<file path="config.mk">
export PLATFORM = asap7
export DESIGN_NAME = log2_req_scheduler
export DESIGN_NICKNAME = d
export VERILOG_FILES = /design/src/rtl/log2_req_scheduler_pkg.sv /design/src/rtl/log2_tag_fifo.sv /design/src/rtl/log2_req_scheduler.sv
export SDC_FILE = /design/constraint.sdc
export NUM_CORES = 1
export LEC_CHECK = 0
export BUFFER_PORTS_ARGS = -buffer_cell BUFx3_ASAP7_75t_R
export CORE_MARGIN = 1.2
export CORE_UTILIZATION = 60
export CORNER = TC
export DETAILED_ROUTE_END_ITERATION = 16
export PLACE_DENSITY = 0.85
export SYNTH_ARGS = -nofsm -noshare
export SYNTH_HDL_FRONTEND = slang
export SYNTH_HIERARCHICAL = 1
export SYNTH_MINIMUM_KEEP_SIZE = 0
export SYNTH_SLANG_ARGS = --single-unit
</file>
<file path="constraint.sdc">
# times in ps, capacitances in fF
create_clock -name CLK -period 1040 [get_ports CLK]
set_input_delay 52 -clock CLK [delete_from_list [all_inputs] [get_ports CLK]]
set_output_delay 52 -clock CLK [all_outputs]
set_load 5 [all_outputs]
</file>
<file path="src/rtl/log2_req_scheduler_pkg.sv">
// Shared state encoding and sizing helpers for the log2 request scheduler.
// Imported by the scheduler top and its tag FIFO.
package log2_req_scheduler_pkg;

  typedef enum logic [1:0] {
    ST_FLUSH = 2'd0,
    ST_RUN   = 2'd1,
    ST_DRAIN = 2'd2
  } sched_state_e;

  function automatic int clog2(input int value);
    int res;
    int v;
    res = 0;
    v   = value - 1;
    while (v > 0) begin
      res++;
      v = v >> 1;
    end
    return res;
  endfunction

  localparam int N_REQ_DEFAULT = 4;
  localparam int TAG_W_DEFAULT = clog2(N_REQ_DEFAULT);

endpackage

</file>
<file path="src/rtl/log2_tag_fifo.sv">
// Show-ahead FIFO holding requester IDs in issue order; dout_o is the oldest tag while !empty_o.
// One-cycle write-to-visible latency; pushes when full and pops when empty are ignored.
module log2_tag_fifo
  import log2_req_scheduler_pkg::*;
#(
  parameter int DEPTH = 64,
  parameter int WIDTH = TAG_W_DEFAULT
) (
  input  logic             clk_i,
  input  logic             rst_i,
  input  logic             push_i,
  input  logic             pop_i,
  input  logic [WIDTH-1:0] din_i,
  output logic [WIDTH-1:0] dout_o,
  output logic             empty_o,
  output logic             full_o
);

  localparam int AW = (DEPTH > 1) ? clog2(DEPTH) : 1;
  localparam int CW = clog2(DEPTH + 1);

  logic [WIDTH-1:0] mem_q [DEPTH];
  logic [AW-1:0]    wr_ptr_q;
  logic [AW-1:0]    rd_ptr_q;
  logic [CW-1:0]    count_q;
  logic             do_push;
  logic             do_pop;

  function automatic logic [AW-1:0] bump(input logic [AW-1:0] p);
    return (p == AW'(DEPTH - 1)) ? '0 : p + 1'b1;
  endfunction

  assign empty_o = (count_q == '0);
  assign full_o  = (count_q == CW'(DEPTH));
  assign do_push = push_i && !full_o;
  assign do_pop  = pop_i && !empty_o;
  assign dout_o  = mem_q[rd_ptr_q];

  always_ff @(posedge clk_i) begin
    if (do_push) begin
      mem_q[wr_ptr_q] <= din_i;
    end
  end

  always_ff @(posedge clk_i) begin
    if (rst_i) begin
      wr_ptr_q <= '0;
      rd_ptr_q <= '0;
      count_q  <= '0;
    end else begin
      if (do_push) wr_ptr_q <= bump(wr_ptr_q);
      if (do_pop)  rd_ptr_q <= bump(rd_ptr_q);
      case ({do_push, do_pop})
        2'b10:   count_q <= count_q + 1'b1;
        2'b01:   count_q <= count_q - 1'b1;
        default: count_q <= count_q;
      endcase
    end
  end

endmodule

</file>
<file path="src/rtl/log2_req_scheduler.sv">
// Round-robin scheduler sharing one fixed-latency fast_log2 pipeline; optional stats ports via LOG2_SCHED_STATS_EN.
// Request->log_valid and log_rdy->resp_valid are one cycle each; issue stalls when credits run out, responses are never stalled.
module log2_req_scheduler
  import log2_req_scheduler_pkg::*;
#(
  parameter int N_REQ        = N_REQ_DEFAULT,
  parameter int FP_SIZE      = 32,
  parameter int PIPE_LATENCY = 48,
  parameter int TAG_DEPTH    = 64
) (
  input  logic                     CLK,
  input  logic                     RESET,
  input  logic [N_REQ-1:0]         req_valid,
  input  logic [N_REQ*FP_SIZE-1:0] req_x,
  output logic [N_REQ-1:0]         req_ack,
  output logic                     log_valid,
  output logic [FP_SIZE-1:0]       log_x,
  input  logic                     log_rdy,
  input  logic [FP_SIZE-1:0]       log_result,
  output logic [N_REQ-1:0]         resp_valid,
  output logic [FP_SIZE-1:0]       resp_result,
  input  logic                     drain_req,
  output logic                     drain_done,
  output logic                     err_underflow
`ifdef LOG2_SCHED_STATS_EN
  ,
  output logic [N_REQ*16-1:0]             stat_count,
  output logic [clog2(TAG_DEPTH+1)-1:0]   stat_max_outstanding
`endif
);

  localparam int TAG_W = clog2(N_REQ);
  localparam int CNT_W = clog2(TAG_DEPTH + 1);
  localparam int FL_W  = clog2(PIPE_LATENCY + 1);

  sched_state_e       state_q;
  logic [FL_W-1:0]    flush_cnt_q;
  logic [TAG_W-1:0]   rr_q;
  logic [TAG_W-1:0]   rr_d;
  logic [CNT_W-1:0]   outstanding_q;
  logic [CNT_W-1:0]   outstanding_d;
  logic [N_REQ-1:0]   req_ack_q;
  logic [N_REQ-1:0]   resp_valid_q;
  logic               log_valid_q;
  logic               drain_done_q;
  logic               err_underflow_q;
  logic [FP_SIZE-1:0] log_x_q;
  logic [FP_SIZE-1:0] resp_result_q;

  logic [N_REQ-1:0]   eligible;
  logic [TAG_W-1:0]   winner;
  logic               any_elig;
  logic               issue;
  logic               routing;
  logic               pop;
  logic               tag_empty;
  logic               tag_full;
  logic [TAG_W-1:0]   tag_head;

  function automatic logic [TAG_W-1:0] wrap_idx(input int base, input int off);
    int s;
    s = base + off;
    return TAG_W'((s >= N_REQ) ? s - N_REQ : s);
  endfunction

  // Masking with the ack just sent stops a second grant while the requester drops valid.
  assign eligible = req_valid & ~req_ack_q;
  assign routing  = (state_q != ST_FLUSH);
  assign issue    = (state_q == ST_RUN) && any_elig &&
                    (outstanding_q < CNT_W'(TAG_DEPTH)) && !tag_full;
  assign pop      = routing && log_rdy && !tag_empty;
  assign rr_d     = (winner == TAG_W'(N_REQ - 1)) ? '0 : winner + 1'b1;

  // Scan from the far end so the index nearest the pointer is the last to overwrite.
  always_comb begin
    winner   = rr_q;
    any_elig = 1'b0;
    for (int off = N_REQ - 1; off >= 0; off--) begin
      if (eligible[wrap_idx(int'(rr_q), off)]) begin
        winner   = wrap_idx(int'(rr_q), off);
        any_elig = 1'b1;
      end
    end
  end

  always_comb begin
    outstanding_d = outstanding_q;
    if (issue && !pop) begin
      outstanding_d = outstanding_q + 1'b1;
    end else if (pop && !issue) begin
      outstanding_d = outstanding_q - 1'b1;
    end
  end

  log2_tag_fifo #(
    .DEPTH (TAG_DEPTH),
    .WIDTH (TAG_W)
  ) u_tag_fifo (
    .clk_i   (CLK),
    .rst_i   (RESET),
    .push_i  (issue),
    .pop_i   (pop),
    .din_i   (winner),
    .dout_o  (tag_head),
    .empty_o (tag_empty),
    .full_o  (tag_full)
  );

  always_ff @(posedge CLK) begin
    if (RESET) begin
      state_q         <= ST_FLUSH;
      flush_cnt_q     <= '0;
      rr_q            <= '0;
      outstanding_q   <= '0;
      req_ack_q       <= '0;
      log_valid_q     <= 1'b0;
      log_x_q         <= '0;
      resp_valid_q    <= '0;
      resp_result_q   <= '0;
      drain_done_q    <= 1'b0;
      err_underflow_q <= 1'b0;
    end else begin
      outstanding_q <= outstanding_d;
      log_valid_q   <= issue;
      req_ack_q     <= issue ? (N_REQ'(1) << winner) : '0;
      if (issue) begin
        log_x_q <= req_x[winner*FP_SIZE +: FP_SIZE];
        rr_q    <= rr_d;
      end
      resp_valid_q <= pop ? (N_REQ'(1) << tag_head) : '0;
      if (pop) resp_result_q <= log_result;
      if (routing && log_rdy && tag_empty) err_underflow_q <= 1'b1;

      case (state_q)
        // Results still in the datapath from before reset arrive here and are dropped.
        ST_FLUSH: begin
          if (flush_cnt_q == FL_W'(PIPE_LATENCY - 1)) state_q <= ST_RUN;
          else flush_cnt_q <= flush_cnt_q + 1'b1;
        end
        ST_RUN: begin
          drain_done_q <= 1'b0;
          if (drain_req) state_q <= ST_DRAIN;
        end
        ST_DRAIN: begin
          if (!drain_req && outstanding_q == '0) begin
            state_q      <= ST_RUN;
            drain_done_q <= 1'b0;
          end else begin
            drain_done_q <= (outstanding_q == '0);
          end
        end
        default: state_q <= ST_FLUSH;
      endcase
    end
  end

  assign req_ack       = req_ack_q;
  assign log_valid     = log_valid_q;
  assign log_x         = log_x_q;
  assign resp_valid    = resp_valid_q;
  assign resp_result   = resp_result_q;
  assign drain_done    = drain_done_q;
  assign err_underflow = err_underflow_q;

`ifdef LOG2_SCHED_STATS_EN
  logic [N_REQ*16-1:0] stat_count_q;
  logic [CNT_W-1:0]    stat_max_q;

  always_ff @(posedge CLK) begin
    if (RESET) begin
      stat_count_q <= '0;
      stat_max_q   <= '0;
    end else begin
      if (issue && stat_count_q[winner*16 +: 16] != 16'hFFFF) begin
        stat_count_q[winner*16 +: 16] <= stat_count_q[winner*16 +: 16] + 16'd1;
      end
      if (outstanding_d > stat_max_q) stat_max_q <= outstanding_d;
    end
  end

  assign stat_count           = stat_count_q;
  assign stat_max_outstanding = stat_max_q;
`endif

endmodule

</file>
==> impl_metrics.json, run 1 <==
{
  "drt-total-wl_microns": 4230,
  "row_count": 64,
  "drt_pass1_iterations": 4,
  "path_cells": "AND4x2 > AND3x1 > INVx1 > AND4x1 > NAND2x1 > INVx2 > INVx1 > AO31x2 > NAND2x1 > INVx3 > FAx1 > OR3x1 > NOR2x1 > AND4x1 > AOI21x1 > XNOR2x2 > AND2x2",
  "fin_setup_tns_ps": 0,
  "post_cts_resized": 0,
  "grt_start_max_net_pins": 85,
  "wl_m2_microns": 1480,
  "startpoint_type": "flip-flop",
  "start_util_pct": 61.3,
  "hold_viol": 0,
  "crit_slowest_cell": "DFFHQNx1",
  "drtIter0Drc": 292,
  "grt_pass1_vias": 13201,
  "cellLeakagePower_nw": 238,
  "io_buffers": 242,
  "slew_headroom_pct": 18.5,
  "grt_pass1_wl_microns": 6510,
  "ctsHtreeMaxLevel": 1,
  "core-area_sq_um": 302,
  "die-area_sq_um": 399,
  "final_cell_mix": "BUFx3 (249), DFFHQNx1 (244), NAND2x1 (213), INVx1 (166), OA21x2 (165)",
  "drc": 0,
  "cts_buffer_depth": 3,
  "clockRootBuffer": "BUFx4",
  "wl_m3_microns": 1990,
  "cap_violations": 0,
  "yosysUniqueCellTypes": 41,
  "synth.net_count": 1639,
  "ios": 243,
  "final_cells": 1901,
  "cts.clk_slew.worst_paths_ps": 17,
  "drive_above_1_share_pct": 48.1,
  "rsz0062_at_grt": "false",
  "vias": 14262,
  "synth_cells": 1469,
  "cellPowerDensity_mw_per_mm2": 2670,
  "end_kind": "flip-flop",
  "antenna_left": 0,
  "critPathRequiredTime_ps": 1130,
  "postSynthAreaPerCell_sq_um": 0.126,
  "cts-buffers-inserted": 29,
  "route.m4.wl_microns": 512,
  "die-width_microns": 20.0,
  "max_stage_delay_ps": 82,
  "dpl.cell_count": 1755,
  "final_common_cell": "BUFx3",
  "hpwl_microns": 2790,
  "critPathKind": "flip-flop to flip-flop",
  "clkLatencyLatePin_ps": 100,
  "peakVddDrop_uv": 1100,
  "gr-total-overflow": 0,
  "finalClockSkew_ps": 7.54,
  "dieHeight_microns": 20.0,
  "ys_ff_latch": 245,
  "syn_area_sq_um": 185,
  "period_share_pct": 67.2,
  "fillers": 1459,
  "area_growth_pct": 17.8,
  "cp_max_fo": 34,
  "num_antenna_cells": 0,
  "arrival_ps": 789,
  "drv_slew": 0,
  "nets": 1921,
  "viasPerCell": 7.50,
  "fmax_ghz": 1.43,
  "track_usage_pct": 12.1,
  "yosys_warnings": 33,
  "min_path_type": "input pin to flip-flop",
  "layout_min_cycle_time_ps": 699,
  "cts.sinks": 245,
  "setup_viol": 0,
  "worst_slew_pin_slew_ps": 261,
  "post_drt_wl_per_cell_microns": 2.22,
  "cts_tree": "built",
  "total_power_w": 0.000581,
  "globalplace.congestion": 0.597,
  "outcome": "finished clean",
  "seq_area_frac_synth_pct": 38.6
}
[layout make-up]
class | instances | area [sq um] | area share (%)
Multi-Input combinational cell | 961 | 98.3 | 45.1
Timing Repair Buffer | 342 | 28.6 | 13.1
Clock buffer | 49 | 8.19 | 3.76
Tap cell | 128 | 3.73 | 1.71
Clock inverter | 4 | 0.292 | 0.134
Sequential cell | 245 | 71.5 | 32.8
Inverter | 172 | 7.64 | 3.50
[metal layers]
metal  up-vias  part of all wire [%]  global-route usage [%]
M4         215                    12                    4.20
M6           2                     0                       0
M5           6                   5.7                    4.16
M2        7500                    35                    26.9
M1        5555                     -                       -
M3         984                    47                    24.0
M7           -                     0                       0
[cells by family (layout without fill, tap and decap cells)]
family | after synthesis | after routing | share of synthesized area [%]
simple gates | 539 | 539 | 26.4
compound gates | 402 | 402 | 24.9
fa+ha+maj | 2 | 2 | 0.220
buf+inv | 263 | 567 | 8.35
xor+xnor | 18 | 18 | 1.56
flops | 245 | 245 | 38.6
[worst max-delay path: cells and delay by family (launching register included)]
family	cells	cell delay, ps
AO/OA/AOI/OAI	2	71
XOR/XNOR	1	30
adder cells (fa/ha/maj)	1	50
buffers and inverters	4	141
flip-flops	1	82
AND/OR/NAND/NOR	9	307
[metrics by stage]
step | hold slack (ps) | setup WS (ps) | util (%) | cell area (sq um)
final | 4.49 | 341 | 72.2 | 218
after global routing | 0.284 | 316 | 72.2 | 218
after CTS | 0.151 | 352 | 71.1 | 215
after detailed placement | 65.0 | 349 | 67.1 | 203
after global placement | 65.1 | 362 | 67.1 | 203
after floorplan | 47.7 | 468 | - | 185
[what timing repair did]
action,4_1_cts,5_1_grt
setup buffers,0,0
hold buffers,50,43
endpoints found under the hold margin,33,41
[report_power, final]
group          internal (W)  switching (W)
sequential         0.000279    0.000000276
combinational     0.0000263      0.0000200
clock              0.000152       0.000104
total              0.000457       0.000124
[Yosys cell counts]
master | number | area (sq um)
AND2x2 | 29 | 2.54
AND2x4 | 2 | 0.292
AND3x1 | 100 | 8.75
AND4x1 | 9 | 0.919
AND4x2 | 1 | 0.117
AND5x1 | 3 | 0.350
AO21x1 | 75 | 6.56
AO221x1 | 9 | 1.31
AO222x2 | 1 | 0.175
AO22x1 | 2 | 0.262
AO31x2 | 1 | 0.233
AO32x1 | 4 | 0.467
AO33x2 | 3 | 0.437
AOI211x1 | 2 | 0.350
AOI21x1 | 5 | 0.583
BUFx12f | 1 | 0.262
BUFx2 | 67 | 4.88
BUFx3 | 10 | 0.875
BUFx4f | 2 | 0.233
BUFx6f | 11 | 1.60
DFFHQNx1 | 245 | 71.4
FAx1 | 2 | 0.408
INVx1 | 167 | 7.30
INVx2 | 4 | 0.233
INVx3 | 1 | 0.0729
NAND2x1 | 213 | 18.6
NOR2x1 | 15 | 1.31
NOR3x1 | 1 | 0.160
OA211x2 | 95 | 11.1
OA21x2 | 165 | 16.8
OA221x2 | 26 | 6.07
OA33x2 | 2 | 0.292
OAI21x1 | 12 | 1.40
OR2x2 | 97 | 8.49
OR2x6 | 8 | 1.40
OR3x1 | 29 | 2.54
OR4x1 | 21 | 2.14
OR4x2 | 1 | 0.117
OR5x1 | 10 | 1.17
XNOR2x2 | 12 | 1.92
XOR2x2 | 6 | 0.962
[state kept, by name, summed over array words and instances, names as in the netlist, 6 cells and up, named ones only]
name                 flops
outstanding_q            7
u_tag_fifo/mem_q       128
u_tag_fifo/count_q       7
flush_cnt_q              6
u_tag_fifo/wr_ptr_q      6
resp_result             32
log_x                   32
u_tag_fifo/rd_ptr_q      6
[path summary, 6_finish.rpt]
kind / start / to / slack [ps] / cells past startpoint
setup / recovery: u_tag_fifo/count_q[2]$_SDFFE_PP0P_ / u_tag_fifo/count_q[6]$_SDFFE_PP0P_ / 341 / 17
setup reg to reg: u_tag_fifo/count_q[2]$_SDFFE_PP0P_ / u_tag_fifo/count_q[6]$_SDFFE_PP0P_ / 341 / 17
hold / removal: RESET / resp_valid[2]$_SDFF_PP0_ / 4 / 4
hold reg to reg: u_tag_fifo/mem_q[24][0]$_DFFE_PP_ / u_tag_fifo/mem_q[24][0]$_DFFE_PP_ / 66 / 2
Power figures use the tool's default switching activity.
==> inputs of run 2 (changes only) <==
--- a/config.mk
+++ b/config.mk
@@ -7,10 +7,10 @@
 export LEC_CHECK = 0
 export BUFFER_PORTS_ARGS = -buffer_cell BUFx3_ASAP7_75t_R
 export CORE_MARGIN = 1.2
-export CORE_UTILIZATION = 60
+export CORE_UTILIZATION = 52
 export CORNER = TC
 export DETAILED_ROUTE_END_ITERATION = 16
-export PLACE_DENSITY = 0.85
+export PLACE_DENSITY = 0.79
 export SYNTH_ARGS = -nofsm -noshare
 export SYNTH_HDL_FRONTEND = slang
 export SYNTH_HIERARCHICAL = 1
==> constraint.sdc (replaced) <==
# times in ps, capacitances in fF
create_clock -name CLK -period 589 [get_ports CLK]
set_input_delay 29.45 -clock CLK [delete_from_list [all_inputs] [get_ports CLK]]
set_output_delay 29.45 -clock CLK [all_outputs]
set_load 5 [all_outputs]
==> run 2 against run 1 <==
Net effect: combinational power up 120%; setup slack worse by 280 ps; clock-buffer cell count up 1.
==> impl_metrics.json, run 2 (synthesis gave the netlist of run 1 again) <==
{
  "timing.hold.ws_ps": 7.25,
  "min_path_type": "input pin to flip-flop",
  "antenna_left": 0,
  "start_util_pct": 52.9,
  "ios": 243,
  "vias": 15032,
  "track_usage_pct": 11.5,
  "drt-total-wl_microns": 4490,
  "cp_max_fo": 10,
  "post_cts_resized": 0,
  "dieHeight_microns": 21.3,
  "clkLatencyLatePin_ps": 103,
  "drtIter0Drc": 353,
  "cts.clk_slew.worst_paths_ps": 16,
  "cts_buffer_depth": 3,
  "cts_tree": "built",
  "peakVddDrop_uv": 1960,
  "final_cells": 2065,
  "cap_violations": 0,
  "arrival_ps": 619,
  "layout_min_cycle_time_ps": 528,
  "area_growth_pct": 23.4,
  "grt_pass1_vias": 14059,
  "drt_pass1_iterations": 4,
  "grt_pass1_wl_microns": 6980,
  "critPathKind": "flip-flop to flip-flop",
  "hpwl_microns": 2800,
  "slew_headroom_pct": 25.8,
  "cellPowerDensity_mw_per_mm2": 4310,
  "io_buffers": 242,
  "die-area_sq_um": 452,
  "finalClockSkew_ps": 9.93,
  "globalplace.congestion": 0.589,
  "gr-total-overflow": 0,
  "outcome": "finished clean",
  "clockRootBuffer": "BUFx4",
  "fillers": 1592,
  "route.m4.wl_microns": 511,
  "post_drt_wl_per_cell_microns": 2.18,
  "hold_viol": 0,
  "period_share_pct": 89.6,
  "row_count": 69,
  "cts.sinks": 245,
  "dpl.cell_count": 1773,
  "core-area_sq_um": 350,
  "setup_viol": 0,
  "drive_above_1_share_pct": 52.2,
  "wl_m2_microns": 1570,
  "top_register": "u_tag_fifo/mem_q",
  "drc": 0,
  "worst_slew_pin_slew_ps": 238,
  "viasPerCell": 7.28,
  "final_common_cell": "BUFx3",
  "cellLeakagePower_nw": 248,
  "rsz0062_at_grt": "false",
  "drv_slew": 0,
  "die-width_microns": 21.3,
  "wl_m3_microns": 2140,
  "num_antenna_cells": 0,
  "final_cell_mix": "BUFx3 (256), BUFx2 (250), DFFHQNx1 (244), NAND2x1 (213), INVx1 (166)",
  "fmax_ghz": 1.89,
  "grt_start_max_net_pins": 73,
  "end_kind": "flip-flop",
  "startpoint_type": "flip-flop",
  "nets": 2077,
  "fin_setup_tns_ps": 0,
  "ctsHtreeMaxLevel": 1,
  "critPathRequiredTime_ps": 680,
  "cts-buffers-inserted": 30,
  "largest_reg_flops": 128
}
## run 2: report_power, final
group / switching (W) / total (W) / internal (W)
Sequential: 0.000000458 / 0.000494 / 0.000493
Clock: 0.000175 / 0.000390 / 0.000215
Combinational: 0.0000410 / 0.000102 / 0.0000610
Total: 0.000217 / 0.000986 / 0.000769
## run 2: path summary, 6_finish.rpt
kind / startpoint / end / slack (ps) / cells past startpoint
max: u_tag_fifo/count_q[2]$_SDFFE_PP0P_ / u_tag_fifo/count_q[6]$_SDFFE_PP0P_ / 61 / 17
min: drain_req / state_q[1]$_SDFFE_PP0P_ / 7 / 5
max reg2reg: u_tag_fifo/count_q[2]$_SDFFE_PP0P_ / u_tag_fifo/count_q[6]$_SDFFE_PP0P_ / 61 / 17
min reg2reg: u_tag_fifo/rd_ptr_q[2]$_SDFFE_PP0P_ / flip-flop / 65 / 2
## run 2: cell type report
| cell class | instances | area, sq um | area share, % |
|---|---|---|---|
| multi-input combinational | 961 | 98.3 | 43.0 |
| sequential | 245 | 71.5 | 31.3 |
| timing repair buffer | 497 | 40.0 | 17.5 |
| inverter | 172 | 7.64 | 3.34 |
| clock buffer | 50 | 6.98 | 3.06 |
| tap | 138 | 4.02 | 1.76 |
| clock inverter | 2 | 0.175 | 0.0765 |
## run 2: repair_timing
item	CTS	global route
endpoints found under the hold margin	75	3
setup buffers	0	0
hold buffers	237	3
## run 2: layer usage
metal	GRT usage [%]	vias to the layer above	share of wire [%]
M1	-	5865	-
M2	25.2	7929	35
M3	23.3	1002	48
M4	3.56	234	11
M5	4.09	2	6.0
M6	0	0	0
M7	0	-	0
## run 2: critical path, cell delays in order (launching register included)
cell and delay, ps:
DFFHQNx1 81, AND4x2 55, AND3x1 31, INVx1 9, AND4x1 25, NAND2x1 22, INVx2 10, INVx1 10
AO31x2 26, NAND2x1 19, INVx3 25, FAx1 47, OR3x1 45, NOR2x1 12, AND4x1 35, AOI21x1 12
XNOR2x2 30, AND2x2 19
## run 2: through the flow
stage               area (sq um)  total power [W]  setup slack [ps]  util [%]
finish                       229         0.000986              61.2      65.3
global route                 229          0.00101              45.4      65.3
CTS                          228         0.000986              67.6      65.2
detailed placement           204         0.000582              63.4      58.3
global placement             204         0.000582              71.1      58.3
floorplan                    185         0.000557              17.2         -
==> inputs of run 3 (changes only) <==
--- a/config.mk
+++ b/config.mk
@@ -6,11 +6,11 @@
 export NUM_CORES = 1
 export LEC_CHECK = 0
 export BUFFER_PORTS_ARGS = -buffer_cell BUFx3_ASAP7_75t_R
-export CORE_MARGIN = 1.2
-export CORE_UTILIZATION = 52
+export CORE_MARGIN = 1.5
+export CORE_UTILIZATION = 57
 export CORNER = TC
 export DETAILED_ROUTE_END_ITERATION = 16
-export PLACE_DENSITY = 0.79
+export PLACE_DENSITY = 0.82
 export SYNTH_ARGS = -nofsm -noshare
 export SYNTH_HDL_FRONTEND = slang
 export SYNTH_HIERARCHICAL = 1
==> constraint.sdc (replaced) <==
# times in ps, capacitances in fF
create_clock -name CLK -period 576 [get_ports CLK]
set_input_delay 28.8 -clock CLK [delete_from_list [all_inputs] [get_ports CLK]]
set_output_delay 28.8 -clock CLK [all_outputs]
set_load 5 [all_outputs]
==> run 3 against run 2 <==
Net effect: die area fell by 2.3%; first-iteration DRC count rose by 6.8%; clock power grew 7.4%; hold slack got worse by 0.56 ps; final cell count is 0.29% lower; clock skew down 1.9 ps; global-route usage is 0.64 points higher; flip-flop and latch count did not move; clock-buffer cell count rose by 2; critical path depth stayed put; non-clock buffer count stayed put; critical path type unchanged; critical endpoint unchanged; largest cell class unchanged.
==> impl_metrics.json, run 3 (synthesis gave the netlist of run 1 again) <==
{
  "die-width_microns": 21.0,
  "ff2ff_path_depth": 17,
  "clkPwrFrac_pct": 40.7,
  "clockRootBuffer": "BUFx4",
  "p_sw_w": 0.000223,
  "cp_max_fo": 10,
  "drive_above_1_share_pct": 52.2,
  "cap_violations": 0,
  "slew_headroom_pct": 23.4,
  "grt_pass1_vias": 14238,
  "arrival_ps": 608,
  "fin_setup_tns_ps": 0,
  "nets": 2076,
  "worst_slew_pin_slew_ps": 245,
  "cts.sinks": 245,
  "io_buffers": 242,
  "setup_viol": 0,
  "ctsHtreeMaxLevel": 1,
  "min_path_cells": 5,
  "seqPwrFrac_pct": 49.1,
  "critPathKind": "flip-flop to flip-flop",
  "drtIter0Drc": 377,
  "grt_pass1_wl_microns": 7040,
  "crit_start": "u_tag_fifo/count_q[1]$_SDFFE_PP0P_",
  "finalClockSkew_ps": 8.06,
  "fmax_ghz": 1.92,
  "post_cts_resized": 0,
  "globalplace.congestion": 0.580,
  "reg2reg_slack_ps": 55,
  "viasPerCell": 7.41,
  "rsz0062_at_grt": "false",
  "cts_tree": "built",
  "timing.hold.ws_ps": 6.69,
  "holdPathEnd": "log_x[10]$_SDFFE_PP0P_",
  "cts_buffer_depth": 3,
  "placed_cell_area_sq_um": 204,
  "end_kind": "flip-flop",
  "cellPowerDensity_mw_per_mm2": 4490,
  "drt_pass1_iterations": 4,
  "drc": 0,
  "multi_input_comb_area_sq_um": 98.3,
  "pwr-share-comb_pct": 10.2,
  "clkLatencyLatePin_ps": 101,
  "largest_reg_flops": 128,
  "grt_start_max_net_pins": 73,
  "final_cell_mix": "BUFx3 (258), BUFx2 (247), DFFHQNx1 (244), NAND2x1 (213), INVx1 (166)",
  "num_antenna_cells": 0,
  "hpwl_microns": 2860,
  "cts-buffers-inserted": 29,
  "worstReg2RegEnd": "u_tag_fifo/count_q[6]$_SDFFE_PP0P_",
  "ios": 243,
  "cts.clk_slew.worst_paths_ps": 16,
  "total_power_w": 0.00103,
  "drt-total-wl_microns": 4640,
  "vias": 15265,
  "post_drt_wl_per_cell_microns": 2.25,
  "top_register": "u_tag_fifo/mem_q",
  "layout_min_cycle_time_ps": 521,
  "startpoint_type": "flip-flop",
  "row_count": 66,
  "area_growth_pct": 23.6,
  "min_path_type": "input pin to flip-flop",
  "antenna_left": 0,
  "dieHeight_microns": 21.0,
  "final_common_cell": "BUFx3",
  "hp-start": "req_x[10]",
  "regArea_sq_um": 71.5,
  "start_util_pct": 57.8,
  "period_share_pct": 90.5,
  "hold_viol": 0,
  "track_usage_pct": 12.2,
  "switching_share_pct": 21.6,
  "p_int_w": 0.000806,
  "fillers": 1409,
  "gr-total-overflow": 0,
  "die-area_sq_um": 442,
  "outcome": "finished clean",
  "peakVddDrop_uv": 1600,
  "core-area_sq_um": 320,
  "reg2reg_from": "u_tag_fifo/count_q[1]$_SDFFE_PP0P_",
  "drv_slew": 0,
  "cellLeakagePower_nw": 249,
  "final_area_sq_um": 229,
  "critPathRequiredTime_ps": 663
}
-- run 3: worst max-delay path, stage by stage (launching register included) --
cell      delay (ps)
DFFHQNx1          73
AND4x2            55
AND3x1            32
INVx1              9
AND4x1            25
NAND2x1           22
INVx2             10
INVx1             10
AO31x2            27
NAND2x1           18
INVx3             24
FAx1              46
OR3x1             45
NOR2x1            12
AND4x1            34
AOI21x1           12
XNOR2x2           30
AND2x2            19
-- run 3: how the worst max path moves through the flow --
stage                                         endpoint  slack, ps
global placement    u_tag_fifo/count_q[6]$_SDFFE_PP0P_         65
global route        u_tag_fifo/count_q[6]$_SDFFE_PP0P_         43
CTS                 u_tag_fifo/count_q[6]$_SDFFE_PP0P_         61
detailed placement  u_tag_fifo/count_q[6]$_SDFFE_PP0P_         61
finish              u_tag_fifo/count_q[6]$_SDFFE_PP0P_         55
floorplan           u_tag_fifo/count_q[6]$_SDFFE_PP0P_          4
-- run 3: power groups by stage --
stage	logic [W]	clock network (W)	registers [W]
5_1_grt	0.000108	0.000438	0.000504
4_1_cts	0.000102	0.000420	0.000505
3_3_place_gp	0.0000740	0	0.000521
3_5_place_dp	0.0000744	0	0.000521
2_1_floorplan	0.0000488	0	0.000521
6_report	0.000105	0.000419	0.000505
-- run 3: final cells by class --
cell class | count | share of cell area [%]
Tap cell | 132 | 1.68
Timing Repair Buffer | 497 | 17.5
Clock buffer | 52 | 3.29
Multi-Input combinational cell | 961 | 42.9
Inverter | 172 | 3.34
Sequential cell | 245 | 31.2
-- run 3: metrics by stage --
| step | instances | setup slack (ps) | util, % |
|---|---|---|---|
| 3_3_place_gp | 1770 | 65.1 | 63.7 |
| 2_1_floorplan | 1469 | 4.17 | - |
| 4_1_cts | 2057 | 60.5 | 71.4 |
| 5_1_grt | 2059 | 42.7 | 71.4 |
| 6_report | 2059 | 54.9 | 71.4 |
| 3_5_place_dp | 1770 | 60.5 | 63.7 |
-- run 3: what timing repair did --
action,CTS,global route
hold buffers,235,2
hold endpoints to repair,75,2
setup buffers,0,0
-- run 3: routing by layer --
| metal | up-vias | routed length [microns] | global-route usage, % |
|---|---|---|---|
| M7 | - | 0 | 0 |
| M6 | 0 | 0 | 0 |
| M5 | 2 | 322 | 4.32 |
| M4 | 225 | 549 | 3.84 |
| M3 | 1076 | 2220 | 25.1 |
| M2 | 8098 | 1560 | 25.9 |
| M1 | 5864 | - | - |
